--- src/rtl/i2c_target_responder_if.sv ---
// Bus bundle for i2c_target_responder: raw SCL/SDA pins plus the register-bank write/read port.
interface i2c_target_responder_if;
  logic       i2c_serial_clock;
  logic       i2c_serial_data_input;
  logic       i2c_serial_data_drive_low;
  logic [7:0] reg_address;
  logic       reg_write;
  logic [7:0] reg_write_data;
  logic [7:0] reg_read_data;
  logic       busy;

  modport slave (
    input  i2c_serial_clock, i2c_serial_data_input, reg_read_data,
    output i2c_serial_data_drive_low, reg_address, reg_write, reg_write_data, busy
  );

  modport master (
    output i2c_serial_clock, i2c_serial_data_input, reg_read_data,
    input  i2c_serial_data_drive_low, reg_address, reg_write, reg_write_data, busy
  );
endinterface

--- src/rtl/i2c_target_responder.sv ---
// I2C target: decodes START/STOP/address/pointer/data from oversampled SCL/SDA into register-write strobes.
// Optional read support is enabled by defining I2C_TARGET_READ_EN.
module i2c_target_responder #(
  parameter logic [6:0] SLAVE_ADDRESS = 7'h39
) (
  input logic              clock,
  input logic              reset_n,
  i2c_target_responder_if.slave bus
);

  localparam logic [3:0] IDLE      = 4'd0;
  localparam logic [3:0] ADDR      = 4'd1;
  localparam logic [3:0] ADDR_ACK  = 4'd2;
  localparam logic [3:0] PTR       = 4'd3;
  localparam logic [3:0] PTR_ACK   = 4'd4;
  localparam logic [3:0] WDATA     = 4'd5;
  localparam logic [3:0] WDATA_ACK = 4'd6;
`ifdef I2C_TARGET_READ_EN
  localparam logic [3:0] RDATA     = 4'd7;
  localparam logic [3:0] RDATA_ACK = 4'd8;
`endif
  localparam logic [3:0] WAIT      = 4'd9;

  logic [3:0] state;
  logic [1:0] scl_sync, sda_sync;
  logic       scl_d, sda_d;
  logic [7:0] shift;
  logic [3:0] bit_cnt;
  logic       drive_low, busy, reg_write;
  logic [7:0] reg_address, reg_write_data;
`ifdef I2C_TARGET_READ_EN
  logic       rw, rd_ack;
`endif

  logic scl_s, sda_s, scl_rise, scl_fall, start, stop;
  assign scl_s    = scl_sync[1];
  assign sda_s    = sda_sync[1];
  assign scl_rise = scl_s & ~scl_d;
  assign scl_fall = ~scl_s & scl_d;
  assign start    = scl_s & scl_d & ~sda_s & sda_d;
  assign stop     = scl_s & scl_d & sda_s & ~sda_d;

  assign bus.i2c_serial_data_drive_low = drive_low;
  assign bus.reg_address               = reg_address;
  assign bus.reg_write                 = reg_write;
  assign bus.reg_write_data            = reg_write_data;
  assign bus.busy                      = busy;

  always_ff @(posedge clock or negedge reset_n) begin
    if (!reset_n) begin
      state          <= IDLE;
      scl_sync       <= 2'b11;
      sda_sync       <= 2'b11;
      scl_d          <= 1'b1;
      sda_d          <= 1'b1;
      shift          <= 8'h00;
      bit_cnt        <= 4'd0;
      drive_low      <= 1'b0;
      busy           <= 1'b0;
      reg_write      <= 1'b0;
      reg_address    <= 8'h00;
      reg_write_data <= 8'h00;
`ifdef I2C_TARGET_READ_EN
      rw             <= 1'b0;
      rd_ack         <= 1'b0;
`endif
    end else begin
      scl_sync  <= {scl_sync[0], bus.i2c_serial_clock};
      sda_sync  <= {sda_sync[0], bus.i2c_serial_data_input};
      scl_d     <= scl_s;
      sda_d     <= sda_s;
      reg_write <= 1'b0;
      // Auto-increment lands the cycle after the write strobe
      if (reg_write) reg_address <= reg_address + 8'd1;

      if (start) begin
        bit_cnt   <= 4'd0;
        drive_low <= 1'b0;
        state     <= ADDR;
      end else if (stop) begin
        bit_cnt   <= 4'd0;
        drive_low <= 1'b0;
        busy      <= 1'b0;
        state     <= IDLE;
      end else begin
        case (state)
          ADDR, PTR, WDATA: begin
            if (scl_rise && !bit_cnt[3]) begin
              shift   <= {shift[6:0], sda_s};
              bit_cnt <= bit_cnt + 4'd1;
            end else if (scl_fall && bit_cnt[3]) begin
              bit_cnt <= 4'd0;
              case (state)
                ADDR: begin
                  if (shift[7:1] != SLAVE_ADDRESS) begin
                    state <= WAIT;
`ifdef I2C_TARGET_READ_EN
                  end else begin
                    rw        <= shift[0];
                    drive_low <= 1'b1;
                    busy      <= 1'b1;
                    state     <= ADDR_ACK;
                  end
`else
                  end else if (shift[0]) begin
                    state <= WAIT;
                  end else begin
                    drive_low <= 1'b1;
                    busy      <= 1'b1;
                    state     <= ADDR_ACK;
                  end
`endif
                end
                PTR: begin
                  reg_address <= shift;
                  drive_low   <= 1'b1;
                  state       <= PTR_ACK;
                end
                default: begin
                  reg_write_data <= shift;
                  reg_write      <= 1'b1;
                  drive_low      <= 1'b1;
                  state          <= WDATA_ACK;
                end
              endcase
            end
          end
          ADDR_ACK: begin
            if (scl_fall) begin
              drive_low <= 1'b0;
              state     <= PTR;
`ifdef I2C_TARGET_READ_EN
              if (rw) begin
                shift     <= bus.reg_read_data;
                drive_low <= ~bus.reg_read_data[7];
                state     <= RDATA;
              end
`endif
            end
          end
          PTR_ACK, WDATA_ACK: begin
            if (scl_fall) begin
              drive_low <= 1'b0;
              state     <= WDATA;
            end
          end
`ifdef I2C_TARGET_READ_EN
          RDATA: begin
            if (scl_rise) begin
              bit_cnt <= bit_cnt + 4'd1;
            end else if (scl_fall) begin
              if (bit_cnt[3]) begin
                drive_low <= 1'b0;
                bit_cnt   <= 4'd0;
                rd_ack    <= 1'b0;
                state     <= RDATA_ACK;
              end else begin
                shift     <= {shift[6:0], 1'b0};
                drive_low <= ~shift[6];
              end
            end
          end
          RDATA_ACK: begin
            // Pointer bumps at the ACK rise so the bank has settled by the following fall
            if (scl_rise) begin
              if (!sda_s) begin
                rd_ack      <= 1'b1;
                reg_address <= reg_address + 8'd1;
              end else begin
                busy  <= 1'b0;
                state <= WAIT;
              end
            end else if (scl_fall && rd_ack) begin
              shift     <= bus.reg_read_data;
              drive_low <= ~bus.reg_read_data[7];
              bit_cnt   <= 4'd0;
              state     <= RDATA;
            end
          end
`endif
          default: ;
        endcase
      end
    end
  end

endmodule
--- src/flat_wrapper.sv ---
// flat-port wrapper written by rule: the top's interface ports become plain ports
module i2c_target_responder_flat 
#(
  parameter logic [6:0] SLAVE_ADDRESS = 7'h39
)
  (clock, reset_n, bus_i2c_serial_clock, bus_i2c_serial_data_input, bus_reg_read_data, bus_i2c_serial_data_drive_low, bus_reg_address, bus_reg_write, bus_reg_write_data, bus_busy);
  i2c_target_responder_if bus_i ();
  input logic clock;
  input logic reset_n;
  input wire logic [$bits(bus_i.i2c_serial_clock)-1:0] bus_i2c_serial_clock;
  input wire logic [$bits(bus_i.i2c_serial_data_input)-1:0] bus_i2c_serial_data_input;
  input wire logic [$bits(bus_i.reg_read_data)-1:0] bus_reg_read_data;
  output wire logic [$bits(bus_i.i2c_serial_data_drive_low)-1:0] bus_i2c_serial_data_drive_low;
  output wire logic [$bits(bus_i.reg_address)-1:0] bus_reg_address;
  output wire logic [$bits(bus_i.reg_write)-1:0] bus_reg_write;
  output wire logic [$bits(bus_i.reg_write_data)-1:0] bus_reg_write_data;
  output wire logic [$bits(bus_i.busy)-1:0] bus_busy;
  assign bus_i.i2c_serial_clock = bus_i2c_serial_clock;
  assign bus_i.i2c_serial_data_input = bus_i2c_serial_data_input;
  assign bus_i.reg_read_data = bus_reg_read_data;
  assign bus_i2c_serial_data_drive_low = bus_i.i2c_serial_data_drive_low;
  assign bus_reg_address = bus_i.reg_address;
  assign bus_reg_write = bus_i.reg_write;
  assign bus_reg_write_data = bus_i.reg_write_data;
  assign bus_busy = bus_i.busy;
  i2c_target_responder #(.SLAVE_ADDRESS(SLAVE_ADDRESS)) u_core (.clock(clock), .reset_n(reset_n), .bus(bus_i));
endmodule
--- config.mk ---
export PLATFORM = asap7
export DESIGN_NAME = i2c_target_responder_flat
export DESIGN_NICKNAME = d
export VERILOG_FILES = /design/src/rtl/i2c_target_responder_if.sv /design/src/rtl/i2c_target_responder.sv /design/src/flat_wrapper.sv
export SDC_FILE = /design/constraint.sdc
export NUM_CORES = 1
export LEC_CHECK = 0
export BUFFER_PORTS_ARGS = -buffer_cell BUFx2_ASAP7_75t_R
export CORE_MARGIN = 1
export CORE_UTILIZATION = 42
export CORNER = WC
export CTS_CLUSTER_SIZE = 28
export DETAILED_ROUTE_END_ITERATION = 12
export PLACE_DENSITY = 0.74
export SLEW_MARGIN = 20
export SYNTH_ARGS = -nofsm -noshare
export SYNTH_HDL_FRONTEND = slang
export SYNTH_SLANG_ARGS = --single-unit
--- constraint.sdc ---
# times in ps, capacitances in fF
create_clock -name clock -period 430 [get_ports clock]
set_input_delay 21.5 -clock clock [delete_from_list [all_inputs] [get_ports clock]]
set_output_delay 21.5 -clock clock [all_outputs]
set_load 1 [all_outputs]
==> metrics.md <==
| Metric | Value |
|---|---|
| Status | finished clean |
| Final clock skew | 8.29 ps |
| CP Data Arrival Time | 467 ps |
| Placed cell count | 340 |
| Area Growth Syn to Fin | 21.4% |
| Core area | 71.4 um^2 |
| Die width | 10.6 um |
| Setup TNS | 0 ps |
| Post-Synthesis Cells | 211 |
| Hold Crit Class | in2async |
| Cell area after layout | 37.4 um^2 |
| RSZ-0062 raised after global routing | no |
| Crit path time final | 414 ps |
| Critical path launch point type | flip-flop |
| Yosys top cell by area | DFFASRHQNx1 |
| Synth top area share | 50.5% |
| #FFs+latches synth | 41 |
| H-tree depth | 2 |
| Avg Vias per Cell | 5.69 |
| Flop pwr share | 43.5% |
| I/O pins | 31 |
| Main flop type after synthesis | DFFASRHQNx1 |
| Crit Path Class | reg2reg |
| Reg area | 15.5 um^2 |
| CTS clk-pin slew, worst paths | 54 ps |
| Total grt overflow | 0 |
| DRT Wirelength | 528 um |
| Yosys warns | 1 |
| Die span in y | 10.6 um |
| Port bufs | 22 |
| Crit Path Max Fanout | 7 |
| # rows | 31 |
| Internal | 147 uW |
| Initial core utilization | 43.1% |
| Detail Placement HPWL | 383 um |
| WHS | 8.96 ps |
| Vias in the first global route | 1936 |
| Placer congestion estimate | 0.508 |
| Die area | 112 um^2 |
| Post-CTS Setup Bufs | 0 |
| CTS tree | built |
| Leakage power | 387 nW |
| First-pass GRT wire length | 866 um |
| Commonest cells post-synth | DFFASRHQNx1 (41), INVx1 (35), NAND2x1 (21), OA21x2 (19) |
| Syn Area/Cell | 0.146 um^2 |
| Register area share after synthesis | 50.5% |
| Net Sw Power | 91.4 uW |
| Critical Path RT | 483 ps |
| CTS Sinks | 41 |
| Post-DP Area | 36.0 um^2 |
| Clk root buf | BUFx2 |
| Hold buffers post-CTS | 10 |
| TritonCTS Buffers | 5 |
| Final-report setup violation count | 0 |
| Final worst path period share | 96.2% |
| Share of cells above drive strength 1 | 31.9% |
| Logic pwr share | 37.3% |
| Longest Clk Path Bufs | 2 |
| Wire per inst | 1.48 um |
| Detailed-route DRC error count | 0 |
| Async SR Flop Fraction | 100% |
| Final cell count without fillers | 357 |
| Max Cap Viol | 0 |
| Final Max Slew Viols | 0 |
| Relative slew slack | 49.2% |
| Fmax achieved | 2420 MHz |
| Skew-Pair Late Insertion Delay | 81 ps |
| Antenna diodes | 0 |
| Iter 0 DRT Violations | 32 |
| GRT Total Usage | 6.09% |
| Final hold violations | 0 |
| Area of the multi-input gates | 12.5 um^2 |
| Clock power share | 19.2% |
| Total number of vias | 2030 |
| Total power per unit cell area | 6380 mW/mm^2 |
| Crit end category | flip-flop |
| Most numerous cell in the Yosys netlist | DFFASRHQNx1 |
| Slew @ Worst Pin | 163 ps |
| IR drop worst, VDD | 1690 uV |
| Largest cells by area after synthesis | DFFASRHQNx1 (50%), OA21x2 (6.3%), NAND2x1 (6.0%) |
| Cells resized by post-CTS repair | 0 |
| Detailed Routing Iterations Pass 1 | 3 |
| Largest net degree at the start of global routing | 24 |
| Net Sw Frac | 38.3% |
| Routed Antenna Nets | 0 |
| Cell Area, Synth | 30.8 um^2 |
| Cell variety after synth | 32 |
| Final Net Count | 307 |
| Worst setup startpoint | u_core.state[0]$_DFFE_PN0P_ |
| Reg2reg start | u_core.state[0]$_DFFE_PN0P_ |
| Fill count | 396 |
-- state kept, by name, indices dropped and copies added, names as in the netlist, 2 cells and up --
register / count
u_core.bit_cnt: 4
u_core.bus.reg_address: 8
u_core.bus.reg_write_data: 8
u_core.scl_sync: 2
u_core.sda_sync: 2
u_core.shift: 8
u_core.state: 4
-- metal layers --
layer,vias up,wire (um),track usage (%)
M1,804,-,-
M2,1125,195,12.8
M3,89,280,13.1
M4,12,44,2.23
M5,0,8,1.33
M6,0,0,0
M7,-,0,0
-- cells by family (layout without fill, tap and decap cells) --
kind of cell,Yosys count,after routing,synth area share (%)
and+or+nand+nor,69,69,20.4
other,1,41,0.142
DFF,41,41,50.5
xor gates and xnor gates,6,6,3.17
AOI/OAI and AO/OA,48,48,17.1
buffers and inverters,46,90,8.72
-- layout make-up --
cell class	instances	area share, %
multi-input combinational	123	33.5
clock inverter	1	0.195
clock buffer	6	1.52
sequential	41	41.6
inverter	37	4.41
tap	62	4.84
tie	41	4.80
timing repair buffer	46	9.17
-- placed cells by master (no fill, tap or decap), types with 2 or more instances in the layout --
master       netlist  final
AND2x2             4      4
AND3x1            10     10
AO21x1             8      8
AO22x1             2      2
AOI21x1            3      3
BUFx2              3     50
DFFASRHQNx1       41     41
INVx1             35     35
INVx2              2      2
NAND2x1           21     21
NOR2x1             9      9
OA211x2            3      3
OA21x2            19     19
OAI21x1            8      8
OAI22x1            2      2
OR2x2              6      6
OR3x1             10     10
OR4x1              4      4
OR5x1              2      2
TIEHIx1            1     41
XNOR2x2            4      4
-- per-stage QoR --
| stage | total power [mW] | util, % | setup WS (ps) |
|---|---|---|---|
| after global routing | 0.247 | 52.3 | 4.13 |
| final | 0.239 | 52.3 | 16.2 |
| after CTS | 0.239 | 52.3 | 14.1 |
| after global placement | 0.192 | 50.4 | 24.5 |
| after floorplan | 0.179 | - | 0.130 |
| after detailed placement | 0.193 | 50.4 | 18.1 |
-- worst paths after layout --
| check | end | slack [ps] | depth (start not counted) |
|---|---|---|---|
| min in group clock | u_core.scl_sync[0]$_DFF_PN1_ | 12 | 4 |
| worst max register to register | u_core.state[0]$_DFFE_PN0P_ | 16 | 6 |
| max in group asynchronous | u_core.state[3]$_DFFE_PN0P_ | 286 | 5 |
| worst min register to register | u_core.sda_sync[1]$_DFF_PN1_ | 67 | 1 |
| worst min-delay path | u_core.scl_sync[1]$_DFF_PN1_ | 9 | 4 |
| worst max-delay path | u_core.state[0]$_DFFE_PN0P_ | 16 | 6 |
-- worst max-delay path, stage by stage, from the launching register on --
cell and delay, ps:
DFFASRHQNx1 140, NAND2x1 46, OR2x2 44, OA211x2 52, BUFx2 48, NOR2x1 31, AOI22x1 25
-- power by group through the flow --
stage	logic (mW)	clock network (mW)	registers, mW
CTS	0.0892	0.0465	0.104
floorplan	0.0727	0	0.106
detailed placement	0.0873	0	0.106
global placement	0.0863	0	0.105
global route	0.0937	0.0487	0.105
finish	0.0890	0.0458	0.104
No activity file was read; power rests on OpenSTA's default activity.
